$ cat config.mk
export PLATFORM = asap7
export DESIGN_NAME = plab2_proc_bypass_scoreboard
export DESIGN_NICKNAME = d
export VERILOG_FILES = /design/src/rtl/plab2_proc_bypass_scoreboard_pkg.sv /design/src/rtl/plab2_proc_bypass_scoreboard_lookup.sv /design/src/rtl/plab2_proc_bypass_scoreboard.sv
export SDC_FILE = /design/constraint.sdc
export NUM_CORES = 1
export LEC_CHECK = 0
export BUFFER_PORTS_ARGS = -buffer_cell BUFx3_ASAP7_75t_R
export CAP_MARGIN = 5
export CORE_ASPECT_RATIO = 0.75
export CORE_MARGIN = 1
export CORE_UTILIZATION = 50
export CORNER = BC
export CTS_CLUSTER_DIAMETER = 30
export CTS_CLUSTER_SIZE = 16
export DETAILED_ROUTE_END_ITERATION = 8
export MAX_ROUTING_LAYER = M5
export PLACE_DENSITY = 0.77
export REMOVE_ABC_BUFFERS = 1
export SYNTH_ARGS = -nofsm -noshare
export SYNTH_HDL_FRONTEND = slang
export SYNTH_SLANG_ARGS = --single-unit
$ cat constraint.sdc
# times in ps, capacitances in fF
create_clock -name clk -period 150 [get_ports clk]
set_input_delay 7.5 -clock clk [delete_from_list [all_inputs] [get_ports clk]]
set_output_delay 7.5 -clock clk [all_outputs]
set_load 2 [all_outputs]
$ cat src/rtl/plab2_proc_bypass_scoreboard_pkg.sv
// Shared definitions for plab2_proc_bypass_scoreboard: RF select encoding,
// packed entry layout helpers and the result-ready stage clamp.
package plab2_proc_bypass_scoreboard_pkg;

  localparam int unsigned RF_SEL = 0;

  // Entry layout, MSB to LSB: {val, wen, waddr[aw], rdy_stage[sw]}
  function automatic int unsigned entry_w(input int unsigned aw, input int unsigned sw);
    return aw + sw + 2;
  endfunction

  function automatic int unsigned waddr_lsb(input int unsigned sw);
    return sw;
  endfunction

  function automatic int unsigned wen_bit(input int unsigned aw, input int unsigned sw);
    return sw + aw;
  endfunction

  function automatic int unsigned val_bit(input int unsigned aw, input int unsigned sw);
    return sw + aw + 1;
  endfunction

  function automatic int unsigned clamp_stage(input int unsigned s, input int unsigned n);
    if (s == 0) return 1;
    if (s > n)  return n;
    return s;
  endfunction

endpackage

$ cat src/rtl/plab2_proc_bypass_scoreboard_lookup.sv
// Per-read-port priority search over the in-flight entries: youngest matching
// writer decides between a bypass select and a stall request.
module plab2_proc_bypass_scoreboard_lookup
  import plab2_proc_bypass_scoreboard_pkg::*;
#(
  parameter  int unsigned p_nstages = 3,
  parameter  int unsigned c_aw      = 5,
  parameter  int unsigned c_sw      = 2,
  localparam int unsigned c_ew      = entry_w(c_aw, c_sw)
)(
  input  logic [p_nstages*c_ew-1:0] entries_i,
  input  logic [c_aw-1:0]           raddr_i,
  input  logic                      rval_i,
  output logic [c_sw-1:0]           sel_o,
  output logic                      stall_o
);

  localparam int unsigned c_wl = waddr_lsb(c_sw);
  localparam int unsigned c_wb = wen_bit(c_aw, c_sw);
  localparam int unsigned c_vb = val_bit(c_aw, c_sw);

  logic            hit;
  logic [c_sw-1:0] win_k;
  logic [c_sw-1:0] win_rdy;
  logic [c_ew-1:0] e;

  // Stage 1 is searched first; the first hit is the youngest and locks out older ones.
  always_comb begin
    hit     = 1'b0;
    win_k   = '0;
    win_rdy = '0;
    e       = '0;
    for (int unsigned k = 0; k < p_nstages; k++) begin
      e = entries_i[k*c_ew +: c_ew];
      if (!hit && e[c_vb] && e[c_wb] && (e[c_wl +: c_aw] == raddr_i) && (raddr_i != '0)) begin
        hit     = 1'b1;
        win_k   = c_sw'(k + 1);
        win_rdy = e[c_sw-1:0];
      end
    end
  end

  always_comb begin
    sel_o   = c_sw'(RF_SEL);
    stall_o = 1'b0;
    if (hit && rval_i) begin
      if (win_k >= win_rdy) sel_o   = win_k;
      else                  stall_o = 1'b1;
    end
  end

endmodule

$ cat src/rtl/plab2_proc_bypass_scoreboard.sv
// Destination-register scoreboard for the post-D pipeline stages, driving bypass
// selects, the D-stage RAW stall and the W-stage RF write. Optional activity
// counters are enabled by PLAB2_PROC_BYPASS_SCOREBOARD_STATS_EN.
module plab2_proc_bypass_scoreboard
  import plab2_proc_bypass_scoreboard_pkg::*;
#(
  parameter  int unsigned p_nstages = 3,
  parameter  int unsigned p_nrports = 2,
  parameter  int unsigned p_nregs   = 32,
  localparam int unsigned c_aw      = $clog2(p_nregs),
  localparam int unsigned c_sw      = $clog2(p_nstages + 1)
)(
  input  logic                        clk,
  input  logic                        reset,
  input  logic [p_nrports*c_aw-1:0]   raddr_D,
  input  logic [p_nrports-1:0]        rval_D,
  input  logic                        issue_go_D,
  input  logic                        issue_wen_D,
  input  logic [c_aw-1:0]             issue_waddr_D,
  input  logic [c_sw-1:0]             issue_rdy_stage_D,
  input  logic [p_nstages-1:0]        stage_en,
  output logic [p_nrports*c_sw-1:0]   byp_sel_D,
  output logic                        stall_D,
  output logic                        rf_wen_W,
  output logic [c_aw-1:0]             rf_waddr_W
`ifdef PLAB2_PROC_BYPASS_SCOREBOARD_STATS_EN
  ,
  output logic [31:0]                 stall_cycles,
  output logic [31:0]                 byp_cycles
`endif
);

  localparam int unsigned c_ew = entry_w(c_aw, c_sw);

  logic [p_nstages-1:0]           val_q, val_d;
  logic [p_nstages-1:0]           wen_q, wen_d;
  logic [p_nstages-1:0][c_aw-1:0] waddr_q, waddr_d;
  logic [p_nstages-1:0][c_sw-1:0] rdy_q, rdy_d;

  logic [c_sw-1:0]                issue_rdy;
  logic [p_nstages*c_ew-1:0]      entries;
  logic [p_nrports-1:0]           stall_req;

  assign issue_rdy = c_sw'(clamp_stage(32'(issue_rdy_stage_D), p_nstages));

  // A stage whose predecessor is frozen takes a bubble rather than a duplicate.
  always_comb begin
    val_d   = val_q;
    wen_d   = wen_q;
    waddr_d = waddr_q;
    rdy_d   = rdy_q;
    if (stage_en[0]) begin
      val_d[0]   = issue_go_D;
      wen_d[0]   = issue_wen_D;
      waddr_d[0] = issue_waddr_D;
      rdy_d[0]   = issue_rdy;
    end
    for (int unsigned j = 1; j < p_nstages; j++) begin
      if (stage_en[j]) begin
        val_d[j]   = stage_en[j-1] & val_q[j-1];
        wen_d[j]   = wen_q[j-1];
        waddr_d[j] = waddr_q[j-1];
        rdy_d[j]   = rdy_q[j-1];
      end
    end
  end

  always_ff @(posedge clk or posedge reset) begin
    if (reset) begin
      val_q   <= '0;
      wen_q   <= '0;
      waddr_q <= '0;
      rdy_q   <= '0;
    end else begin
      val_q   <= val_d;
      wen_q   <= wen_d;
      waddr_q <= waddr_d;
      rdy_q   <= rdy_d;
    end
  end

  always_comb begin
    entries = '0;
    for (int unsigned j = 0; j < p_nstages; j++) begin
      entries[j*c_ew +: c_ew] = {val_q[j], wen_q[j], waddr_q[j], rdy_q[j]};
    end
  end

  for (genvar i = 0; i < p_nrports; i++) begin : g_port
    plab2_proc_bypass_scoreboard_lookup #(
      .p_nstages (p_nstages),
      .c_aw      (c_aw),
      .c_sw      (c_sw)
    ) u_lookup (
      .entries_i (entries),
      .raddr_i   (raddr_D[i*c_aw +: c_aw]),
      .rval_i    (rval_D[i]),
      .sel_o     (byp_sel_D[i*c_sw +: c_sw]),
      .stall_o   (stall_req[i])
    );
  end

  assign stall_D    = |stall_req;
  assign rf_wen_W   = val_q[p_nstages-1] & wen_q[p_nstages-1];
  assign rf_waddr_W = waddr_q[p_nstages-1];

`ifdef PLAB2_PROC_BYPASS_SCOREBOARD_STATS_EN
  logic [31:0] stall_cycles_q, stall_cycles_d;
  logic [31:0] byp_cycles_q, byp_cycles_d;

  always_comb begin
    stall_cycles_d = stall_cycles_q + {31'd0, stall_D};
    byp_cycles_d   = byp_cycles_q + {31'd0, (|byp_sel_D) & ~stall_D};
  end

  always_ff @(posedge clk or posedge reset) begin
    if (reset) begin
      stall_cycles_q <= '0;
      byp_cycles_q   <= '0;
    end else begin
      stall_cycles_q <= stall_cycles_d;
      byp_cycles_q   <= byp_cycles_d;
    end
  end

  assign stall_cycles = stall_cycles_q;
  assign byp_cycles   = byp_cycles_q;
`endif

  a_no_issue_on_stall: assert property (@(posedge clk) disable iff (reset) !(issue_go_D && stall_D));

endmodule

# --- Word-level counts from Yosys, hierarchy flattened ---
# Cells that the tools add are included.
word_totals:
  n_memories: 0
  ramBits: 0
  register_bits: 27
  latch_bits: 0
  input_bits: 26
  mem_bits_ro: 0
classes:
  n_addsub: 0
  shifts: 0
  mux: 29
  reduce_logical: 31
  bitwise: 3
  eq_ne: 6
  mul: 0
  magnitude_cmp: 2
  div_mod_pow: 0
op_table:
  columns: ["cell", "n"]
  rows:
  - ["equality test 5 bit", 6]
  - ["2-to-1 mux 2 bit", 15]
  - ["logical AND 1 bit", 23]
  - ["2-to-1 mux 1 bit", 14]
  - ["nonzero test 5 bit", 2]
  - ["greater-or-equal comparator 2 bit", 2]
  - ["zero test 1 bit", 4]
  - ["bitwise AND 1 bit", 3]
  - ["zero test 2 bit", 1]
  - ["OR reduction 2 bit", 1]

# --- Depth between registers and ports, before layout ---
# Gate-level depths: netlist (run 1).
logic_depth:
  ltp_word: 20
  depth_mapped: 5

# --- Cells and area by module ---
# Synthesis (run 1) repeated with hierarchy kept, for this count alone.
unflattened:
  cells_unflattened: 213
  area_unflattened_um2: 27.542
modules_own_cells:
  columns: ["module", "seq_area_each_um2", "instances", "cells_per_inst", "area_per_inst_um2"]
  rows:
  - ["plab2_proc_bypass_scoreboard", 10.235, 1, 125, 18.210]
  - ["plab2_proc_bypass_scoreboard_lookup", 0.000, 2, 44, 4.666]

# --- Worst setup path after synthesis (run 1) ---
# No wires, ideal clock.
synth_timing:
  path_type: "reg-to-output"
  startpoint: "register waddr_q, in the netlist entries[11]"
  endpoint: "output port byp_sel_D[0]"
  required_time_ps: 142.5
  path_slack_ps: -19.5
  path_stages_with_launch: 6
  arrival_ps: 162.0
  path_cell_list: "DFFASRHQNx1 -> XOR2x2 -> AND5x1 -> AOI211x1 -> AO21x1 -> AND2x2"
synth_between:
  elab_chain_len: 13
  word_cells_on_any_way: 18
synth_lines:
  columns: ["item", "line_no", "rtl"]
  rows:
  - ["start, declared", "plab2_proc_bypass_scoreboard.sv:37", "logic [p_nstages-1:0][c_aw-1:0] waddr_q, waddr_d;"]
  - ["start signal, assigned", "plab2_proc_bypass_scoreboard.sv:77", "waddr_q <= waddr_d;"]
  - ["equality test 5 bit *", "plab2_proc_bypass_scoreboard_lookup.sv:35", "if (!hit && e[c_vb] && e[c_wb] && (e[c_wl +: c_aw] == raddr_i) && (raddr_i != '0)) begin"]
  - ["logical AND 1 bit * (2 in a row)", "plab2_proc_bypass_scoreboard_lookup.sv:35", null]
  - ["2-to-1 mux 1 bit", "plab2_proc_bypass_scoreboard_lookup.sv:35", null]
  - ["zero test 1 bit", "plab2_proc_bypass_scoreboard_lookup.sv:35", null]
  - ["logical AND 1 bit (4 in a row)", "plab2_proc_bypass_scoreboard_lookup.sv:35", null]
  - ["2-to-1 mux 2 bit", "plab2_proc_bypass_scoreboard_lookup.sv:35", null]
  - ["greater-or-equal comparator 2 bit", "plab2_proc_bypass_scoreboard_lookup.sv:47", "if (win_k >= win_rdy) sel_o = win_k;"]
  - ["2-to-1 mux 2 bit", "plab2_proc_bypass_scoreboard_lookup.sv:47", null]
  - ["2-to-1 mux 2 bit *", "plab2_proc_bypass_scoreboard_lookup.sv:46", "if (hit && rval_i) begin"]
  - ["end, declared", "plab2_proc_bypass_scoreboard.sv:22", "output logic [p_nrports*c_sw-1:0] byp_sel_D,"]
# Mark *: on every way between the ends. The rest lies on a longest branch, timed or not.

# --- Final worst setup path (run 1) ---
layout_timing:
  startpoint: "register waddr_q, in the netlist entries[6]"
  endpoint: "output port stall_D"
layout_between:
  elab_chain_len: 20
  word_cells_on_any_way: 53
layout_lines:
  columns: ["item", "line_no", "rtl"]
  rows:
  - ["equality test 5 bit", "plab2_proc_bypass_scoreboard_lookup.sv:35", null]
  - ["logical AND 1 bit (2 in a row)", "plab2_proc_bypass_scoreboard_lookup.sv:35", null]
  - ["2-to-1 mux 1 bit", "plab2_proc_bypass_scoreboard_lookup.sv:35", null]
  - ["zero test 1 bit", "plab2_proc_bypass_scoreboard_lookup.sv:35", null]
  - ["logical AND 1 bit (4 in a row)", "plab2_proc_bypass_scoreboard_lookup.sv:35", null]
  - ["2-to-1 mux 1 bit", "plab2_proc_bypass_scoreboard_lookup.sv:35", null]
  - ["zero test 1 bit", "plab2_proc_bypass_scoreboard_lookup.sv:35", null]
  - ["logical AND 1 bit (4 in a row)", "plab2_proc_bypass_scoreboard_lookup.sv:35", null]
  - ["2-to-1 mux 2 bit", "plab2_proc_bypass_scoreboard_lookup.sv:35", null]
  - ["greater-or-equal comparator 2 bit", "plab2_proc_bypass_scoreboard_lookup.sv:47", null]
  - ["2-to-1 mux 1 bit", "plab2_proc_bypass_scoreboard_lookup.sv:47", null]
  - ["2-to-1 mux 1 bit", "plab2_proc_bypass_scoreboard_lookup.sv:46", null]
  - ["OR reduction 2 bit *", "plab2_proc_bypass_scoreboard.sv:103", "assign stall_D = |stall_req;"]
  - ["end, declared", "plab2_proc_bypass_scoreboard.sv:23", "output logic stall_D,"]
# Marked as above.

==> impl_metrics.json, run 1 <==
{
  "outcome": "finished, violations left",
  "violations": "setup timing",
  "r2r_cells": 4,
  "drt-m2-wl_um": 200,
  "crit_type": "reg2out",
  "reg2reg_from": "entries[14]",
  "cpMostUsedCell": "AND4x2",
  "drc": 0,
  "wl_um": 507,
  "drt_iter0_markers": 37,
  "worst_pin_slew_ps": 53.8,
  "layout-drive-gt1-share_pct": 58.9,
  "dr_wl_m4_um": 43,
  "slowest_stage": "DFFASRHQNx1",
  "syn_area_um2": 24.8,
  "post-route-util_pct": 75.3,
  "rrSetupSlack_ps": 30,
  "grt_pass1_wl_um": 824,
  "num_vias": 2001,
  "cts_tree": "done",
  "timing.fmax_mhz": 4390,
  "fin_crit_sh_pct": 152,
  "gp_congestion": 0.590,
  "reg2reg_to": "rf_waddr_W[3]",
  "ioPinCount": 37,
  "clkTransAtPathRegs_ps": 36,
  "relSlewSlack_pct": 83.2,
  "ys_ff_latch": 25,
  "crit_fanout": 3,
  "hold_path.class": "in2reg",
  "tns_ps": -355,
  "clock_path_buffers": 2,
  "maxCapViolCount": 0,
  "min_period_ps": 228,
  "synth_cell_types": 26,
  "cts.sink_count": 25,
  "finalHoldViolCount": 0,
  "hpwl_um": 398,
  "die_x_um": 10.1,
  "port_buffers": 36,
  "p_leak_nw": 22.3,
  "initial_utilization_pct": 51.6,
  "p_per_area_mw_per_mm2": 19200,
  "hold_slack_ps": 0.870,
  "dp_cells": 306,
  "dieHeight_um": 8.10,
  "cp.required_ps": 143,
  "yosys_warnings": 1,
  "root_buffer": "BUFx2",
  "rows": 22,
  "skew_ps": 4.35,
  "final_common_cell": "BUFx3",
  "wl_m3_um": 249,
  "avgViaCountPerCell": 5.87,
  "setup_slack_ps": -77.5,
  "vdd.ir_drop.worst_mv": 7.76,
  "startpoint": "entries[6]",
  "layoutNonFillerInstCount": 341,
  "die_area_um2": 82.1,
  "setup_viol": 5,
  "dr.pass1.iters": 3,
  "synthCells": 169,
  "synth_ff_type": "DFFASRHQNx1",
  "antennaDiodeCount": 0,
  "critPathLaunchType": "flip-flop",
  "wl_per_cell_um": 1.49,
  "critPathArrivalTime_ps": 220,
  "pre_cts_slack_ps": -32.2,
  "nNetsFinal": 324,
  "synth_seq_area_share_pct": 38.2,
  "syn_area_per_cell_um2": 0.147,
  "final_cell_mix": "BUFx3, BUFx2, XOR2x2",
  "cp-end-kind": "output port",
  "areaGrowthSynthToFinish_pct": 45.9,
  "endpoint": "stall_D",
  "async_flop_share_pct": 100,
  "cpPeakStageDelay_ps": 57,
  "ant_nets": 0,
  "grt_overflow_total": 0,
  "grt_max_degree": 26,
  "grt_pass1_vias": 1924,
  "htreeDepth": 1,
  "track_usage_pct": 10.1,
  "numCtsBuffers": 3,
  "design.core.area_um2": 48.1,
  "rsz0062_at_grt": "yes",
  "critical_path.cell_chain": "XOR2x2 > AND4x2 > AND4x2 > AO21x1 > AO22x2 > BUFx3",
  "min-delay-start": "stage_en[1]",
  "insertion_delay_ps": 39,
  "drv_slew": 0
}
area by class of cell:
| class | count | area (um2) |
|---|---|---|
| Timing Repair Buffer | 108 | 9.14 |
| Tap cell | 44 | 1.28 |
| Multi-Input combinational cell | 119 | 14.2 |
| Clock buffer | 3 | 0.219 |
| Clock inverter | 1 | 0.102 |
| Inverter | 16 | 0.700 |
| Sequential cell | 25 | 9.48 |
| Fill cell | 248 | 11.9 |
| Tie cell | 25 | 1.09 |
registers in the layout, indices dropped and copies added (netlist names):
| register | cells |
|---|---|
| wen_q | 3 |
| entries | 14 |
| rf_waddr_W | 5 |
| val_q | 3 |
critical path: cells and delay by family (launching register included):
family                    cells  cell delay [ps]
xor gates and xnor gates      1               29
and+or+nand+nor               2               54
buffers and inverters         1               13
DFF                           1               57
AOI/OAI and AO/OA             2               27
through the flow:
stage / area (um2) / power (W)
2_1_floorplan: 25.3 / 0.000449
3_3_place_gp: 33.4 / 0.000557
3_5_place_dp: 33.4 / 0.000559
4_1_cts: 36.1 / 0.000695
5_1_grt: 36.2 / 0.000714
6_report: 36.2 / 0.000695
metal layers:
| layer | vias up | part of all wire (%) | track usage, % |
|---|---|---|---|
| M2 | 1083 | 39 | 18.2 |
| M5 | 0 | 2.6 | 1.35 |
| M1 | 794 | - | - |
| M4 | 25 | 8.5 | 2.68 |
| M7 | - | 0 | - |
| M6 | 0 | 0 | - |
| M3 | 99 | 49 | 15.6 |
how the worst min path moves through the flow:
stage / to / slack [ps] / depth (start not counted)
after detailed placement: wen_q[0] / 23 / 2
after global placement: val_q[0] / 23 / 2
after floorplan: val_q[2] / 2 / 1
after CTS: wen_q[1] / 0.5 / 3
after global routing: entries[9] / 0.4 / 4
final: wen_q[1] / 0.9 / 3
cell usage after synthesis (2+ instances only):
library cell | count | area (um2)
AND2x2 | 8 | 0.700
AND3x1 | 10 | 0.875
AND4x1 | 4 | 0.408
AND5x1 | 2 | 0.233
AO21x1 | 4 | 0.350
AOI211x1 | 2 | 0.350
AOI21x1 | 7 | 0.816
BUFx2 | 8 | 0.583
DFFASRHQNx1 | 25 | 9.48
INVx1 | 16 | 0.700
NAND2x1 | 20 | 1.75
NAND3x1 | 2 | 0.321
NOR2x1 | 3 | 0.262
OA211x2 | 2 | 0.233
OA21x2 | 17 | 1.74
XNOR2x2 | 4 | 0.642
XOR2x2 | 26 | 4.17
timing repair:
item                                    4_1_cts  5_1_grt
endpoints found under the setup margin        5        5
hold endpoints to repair                     49        2
hold buffers                                 27        2
pin swaps                                     8        4
setup buffers                                 2        0
resized for setup                             1        1
logic make-up after synthesis:
| logic type | after synthesis | share of synthesized area, % |
|---|---|---|
| simple gates | 54 | 21.4 |
| buf+inv | 24 | 5.17 |
| other cells | 1 | 0.176 |
| xor+xnor | 30 | 19.4 |
| flops | 25 | 38.2 |
| compound gates | 35 | 15.7 |
power by group:
part,internal [W],switching (W)
registers,0.000246,0.0000270
logic,0.000188,0.000116
clock network,0.0000339,0.0000851
total,0.000468,0.000228
No activity file was read; power rests on OpenSTA's default activity.
==> inputs of run 2 (changes only) <==
--- a/config.mk
+++ b/config.mk
@@ -15,7 +15,8 @@
 export CTS_CLUSTER_SIZE = 16
 export DETAILED_ROUTE_END_ITERATION = 8
 export MAX_ROUTING_LAYER = M5
-export PLACE_DENSITY = 0.77
+export PLACE_DENSITY = 0.84
+export RECOVER_POWER = 50
 export REMOVE_ABC_BUFFERS = 1
 export SYNTH_ARGS = -nofsm -noshare
 export SYNTH_HDL_FRONTEND = slang
==> run 2 against run 1 <==
Compared with the run above:
- die area did not move
- sequential power barely moved
- global-route usage rose by 0.74 points
- the run still ends with setup timing unresolved
- sequential cell count did not move
- critical path type unchanged
- critical path depth did not move
- clock skew fell by 0.15 ps
- non-clock buffer count rose by 7
==> impl_metrics.json, run 2 (same netlist as run 1, synthesis figures left out) <==
{
  "m2_usage_pct": 19.3,
  "track_usage_pct": 10.9,
  "grt_pass1_vias": 1881,
  "dieHeight_um": 8.10,
  "clkTransAtPathRegs_ps": 37,
  "min_period_ps": 229,
  "finalHoldViolCount": 0,
  "numCtsBuffers": 3,
  "areaGrowthSynthToFinish_pct": 48.8,
  "critical_path.cell_chain": "XOR2x2 > AND4x1 > AND4x2 > AO21x1 > AO22x2 > BUFx3",
  "crit_fanout": 3,
  "port_buffers": 36,
  "startpoint": "entries[5]",
  "grt_max_degree": 26,
  "cpPeakStageDelay_ps": 55,
  "drt_iter0_markers": 15,
  "maxCapViolCount": 0,
  "grt_overflow_total": 0,
  "insertion_delay_ps": 39,
  "p_total_w": 0.000708,
  "wl_per_cell_um": 1.60,
  "clock_path_buffers": 2,
  "dp_cells": 304,
  "relSlewSlack_pct": 73.1,
  "hpwl_um": 418,
  "layoutNonFillerInstCount": 348,
  "crit_type": "reg2out",
  "m4_usage_pct": 3.23,
  "reg2reg_from": "entries[12]",
  "worst_pin_slew_ps": 85.9,
  "min-delay-start": "issue_waddr_D[2]",
  "rsz0062_at_grt": "yes",
  "die_area_um2": 82.1,
  "fin_crit_sh_pct": 153,
  "slowest_stage": "DFFASRHQNx1",
  "p_leak_nw": 22.7,
  "final_cell_mix": "BUFx3, BUFx2, XOR2x2",
  "path_buf_inv": 1,
  "vdd.ir_drop.worst_mv": 7.30,
  "pre_cts_slack_ps": -33.1,
  "antennaDiodeCount": 0,
  "avgViaCountPerCell": 5.96,
  "busiest_layer": "M2",
  "setup_slack_ps": -78.9,
  "drv_slew": 0,
  "drc": 0,
  "design.core.area_um2": 48.1,
  "dr.pass1.iters": 4,
  "outcome": "finished, violations left",
  "ioPinCount": 37,
  "final_cell_area_um2": 36.9,
  "wl_um": 556,
  "layout-drive-gt1-share_pct": 60.2,
  "critPathArrivalTime_ps": 221,
  "gp_congestion": 0.621,
  "root_buffer": "BUFx2",
  "violations": "setup timing",
  "cts.sink_count": 25,
  "ant_nets": 0,
  "cp.required_ps": 143,
  "path_delay_family": "simple AND/OR/NAND/NOR gates",
  "p_per_area_mw_per_mm2": 19200,
  "hold_path.class": "in2reg",
  "die_x_um": 10.1,
  "grt_pass1_wl_um": 870,
  "grt_util_m3_pct": 17.0,
  "cts_tree": "done",
  "setup_viol": 5,
  "largest_reg_flops": 14,
  "place_area_um2": 33.2,
  "skew_ps": 4.20,
  "initial_utilization_pct": 51.6,
  "num_vias": 2074,
  "critPathLaunchType": "flip-flop",
  "timing.fmax_mhz": 4370,
  "rows": 22,
  "nNetsFinal": 331,
  "final_common_cell": "BUFx3",
  "htreeDepth": 1,
  "cp-end-kind": "output port",
  "fill_cells": 242
}
==> run 2: changes by cell type in the layout (fill, tap and decap cells not counted) <==
| cell | previous run | this run |
|---|---|---|
| BUFx2 | 32 | 40 |
| AND5x1 | 1 | 0 |
| BUFx3 | 77 | 76 |
| AND4x2 | 2 | 1 |
| AND5x2 | 2 | 3 |
| NAND2x2 | 0 | 1 |
| NAND2x1 | 20 | 19 |
| AND4x1 | 3 | 4 |
==> run 2: cell type report <==
class                      count  area, um2  share of cell area [%]
timing repair buffer         115       9.64                    26.1
tie                           25       1.09                    2.96
inverter                      16      0.700                    1.89
multi-input combinational    119       14.4                    39.0
clock buffer                   3      0.219                   0.592
tap                           44       1.28                    3.47
clock inverter                 1      0.102                   0.276
sequential                    25       9.48                    25.7
==> run 2: worst reg2reg max path, stage delays in order (launching register included) <==
cell and delay [ps]:
DFFASRHQNx1 59, BUFx3 21, BUFx3 12, NAND2x1 7, OA21x2 17
==> run 2: timing repair <==
item / 4_1_cts / 5_1_grt
pin swaps: 14 / 2
endpoints found under the hold margin: 49 / 7
setup buffers: 5 / 2
hold buffers: 26 / 7
setup endpoints to repair: 5 / 5
cloned: 0 / 0
gates resized for setup: 2 / 1
==> run 2: path summary, 6_finish.rpt <==
check,to,slack [ps],cells past startpoint
setup reg to reg,rf_waddr_W[1],22,4
hold reg to reg,entries[0],39,1
setup / recovery,stall_D,-79,6
hold / removal,entries[4],2,4
min in group asynchronous,entries[14],14,5
max in group asynchronous,wen_q[2],111,5
==> run 2: power breakdown <==
part / switching, W / leakage, nW / internal (W)
Clock: 0.0000870 / 0.212 / 0.0000340
Combinational: 0.000122 / 19.4 / 0.000192
Sequential: 0.0000269 / 3.07 / 0.000246
==> run 2: metal layers <==
metal  vias up  wire [um]
M3         152        274
M7           -          0
M2        1097        202
M5           0          9
M4          17         70
M6           0          0
M1         808          -
==> run 2: metrics by stage <==
step	hold slack, ps	TNS (ps)	util [%]
after detailed placement	22.8	-129	69.1
after global placement	22.7	-113	69.1
final	1.60	-365	76.8
after floorplan	1.86	-59.3	-
after global routing	0.271	-394	76.8
after CTS	0.495	-350	75.3
==> inputs of run 3 (changes only) <==
--- a/config.mk
+++ b/config.mk
@@ -5,7 +5,7 @@
 export SDC_FILE = /design/constraint.sdc
 export NUM_CORES = 1
 export LEC_CHECK = 0
-export BUFFER_PORTS_ARGS = -buffer_cell BUFx3_ASAP7_75t_R
+export BUFFER_PORTS_ARGS = -buffer_cell BUFx2_ASAP7_75t_R
 export CAP_MARGIN = 5
 export CORE_ASPECT_RATIO = 0.75
 export CORE_MARGIN = 1
==> run 3 against run 2 <==
Compared with the run above:
- the flow finishes with violations (hold timing, setup timing)
- die area did not move
- sequential share of layout area up 1.0 points
- non-clock buffer count down 13
- design area fell by 3.8%
- combinational power decreased by 6%
- hold slack lost 1.9 ps
- routed wire length shrank 0.72%
- highest routed layer unchanged
==> impl_metrics.json, run 3 (same netlist as run 1, synthesis figures left out) <==
{
  "multi_input_area_um2": 14.4,
  "min-delay-start": "stage_en[2]",
  "p_per_area_mw_per_mm2": 19400,
  "setup_slack_ps": -79.1,
  "drv_slew": 0,
  "switchingPower_w": 0.000232,
  "worst_pin_slew_ps": 78.5,
  "grt_max_degree": 18,
  "cts.sink_count": 25,
  "num_vias": 2028,
  "combPwrFrac_pct": 43.0,
  "largest_reg_flops": 14,
  "outcome": "finished, violations left",
  "finalHoldViolCount": 1,
  "reg2reg_to": "rf_waddr_W[1]",
  "rows": 22,
  "drc": 0,
  "seq_area_um2": 9.48,
  "gp_congestion": 0.623,
  "cp-end-kind": "output port",
  "clkPwrFrac_pct": 17.4,
  "track_usage_pct": 11.3,
  "initial_utilization_pct": 51.6,
  "vdd.ir_drop.worst_mv": 6.74,
  "fill_cells": 236,
  "p_leak_nw": 21.3,
  "final_common_cell": "BUFx2",
  "antennaDiodeCount": 0,
  "setup_viol": 5,
  "rsz0062_at_grt": "yes",
  "dr.pass1.iters": 4,
  "insertion_delay_ps": 39,
  "root_buffer": "BUFx2",
  "grt_pass1_wl_um": 901,
  "fin_crit_sh_pct": 153,
  "crit_fanout": 3,
  "critPathArrivalTime_ps": 222,
  "port_buffers": 36,
  "die_x_um": 10.1,
  "hold_slack_ps": -0.318,
  "nNetsFinal": 318,
  "clock_path_buffers": 2,
  "clkTransAtPathRegs_ps": 35,
  "dp_cells": 304,
  "areaGrowthSynthToFinish_pct": 43.2,
  "reg2reg_from": "entries[12]",
  "rrSetupSlack_ps": 25,
  "relSlewSlack_pct": 75.5,
  "hpwl_um": 423,
  "final_cell_mix": "BUFx2, BUFx3, XOR2x2",
  "violations": "hold timing, setup timing",
  "crit_type": "reg2out",
  "ant_nets": 0,
  "hold_path.class": "in2reg",
  "htreeDepth": 1,
  "layout-drive-gt1-share_pct": 58.8,
  "critPathLaunchType": "flip-flop",
  "design.core.area_um2": 48.1,
  "numCtsBuffers": 3,
  "grt_pass1_vias": 1943,
  "ioPinCount": 37,
  "grt_overflow_total": 0,
  "cp.required_ps": 143,
  "die_area_um2": 82.1,
  "maxCapViolCount": 0,
  "dieHeight_um": 8.10,
  "skew_ps": 3.77,
  "switching_share_pct": 33.6,
  "whs_path_depth": 3,
  "avgViaCountPerCell": 6.05,
  "tns_ps": -352,
  "cts_tree": "done",
  "r2r_cells": 4,
  "wl_um": 552,
  "min_period_ps": 229,
  "hold_path_end": "val_q[2]",
  "layoutNonFillerInstCount": 335,
  "intPower_w": 0.000457,
  "seqPwrFrac_pct": 39.6,
  "timing.fmax_mhz": 4370,
  "p_total_w": 0.000689,
  "wl_per_cell_um": 1.65,
  "drt_iter0_markers": 37
}
==> run 3: cell types whose count changed in the layout (fill, tap and decap cells not counted) <==
cell    previous run  this run
AND4x2             1         2
AND4x1             4         3
BUFx3             76        44
BUFx2             40        59
==> run 3: power groups by stage <==
stage | clock network, W | logic [W] | registers, W
finish | 0.000120 | 0.000296 | 0.000273
global placement | 0 | 0.000267 | 0.000279
global route | 0.000125 | 0.000307 | 0.000275
detailed placement | 0 | 0.000270 | 0.000280
floorplan | 0 | 0.000166 | 0.000283
CTS | 0.000121 | 0.000294 | 0.000273
==> run 3: critical path, cell delays in order, from the launching register on <==
cell and delay, ps:
DFFASRHQNx1 56, XOR2x2 28, AND4x2 30, AND4x2 27, AO21x1 12, AO22x2 15
BUFx3 13
==> run 3: how the worst max path moves through the flow <==
stage	from	to	slack, ps
2_1_floorplan	entries[11]	byp_sel_D[0]	-19
3_3_place_gp	entries[15]	byp_sel_D[0]	-30
3_5_place_dp	entries[15]	byp_sel_D[0]	-33
4_1_cts	entries[2]	stall_D	-77
5_1_grt	entries[5]	stall_D	-83
6_report	entries[2]	stall_D	-79
==> run 3: final cells by class <==
type / instances / share of cell area (%)
Multi-Input combinational cell: 119 / 40.6
Sequential cell: 25 / 26.7
Timing Repair Buffer: 102 / 23.1
Tap cell: 44 / 3.61
Tie cell: 25 / 3.08
Inverter: 16 / 1.97
Clock buffer: 3 / 0.616
Clock inverter: 1 / 0.287
==> run 3: timing repair <==
| item | in CTS | in global routing |
|---|---|---|
| hold buffers | 23 | 0 |
| pin swaps | 14 | 5 |
| gates resized for setup | 6 | 3 |
| setup endpoints to repair | 5 | 5 |
| hold endpoints to repair | 36 | 0 |
| setup buffers | 4 | 0 |
==> run 3: through the flow <==
step           utilization [%]  area, um2  setup slack [ps]
6_report                  73.8       35.5             -79.1
3_3_place_gp              68.1       32.8             -30.0
4_1_cts                   73.8       35.5             -77.0
2_1_floorplan                -       25.3             -19.5
5_1_grt                   73.8       35.5             -82.6
3_5_place_dp              68.1       32.8             -32.9
==> run 3: layer usage <==
layer	part of all wire [%]	routed length [um]	global-route usage (%)
M3	49	270	17.9
M6	0	0	-
M7	0	0	-
M2	38	209	20.2
M4	11	62	2.68
M5	1.8	10	1.30
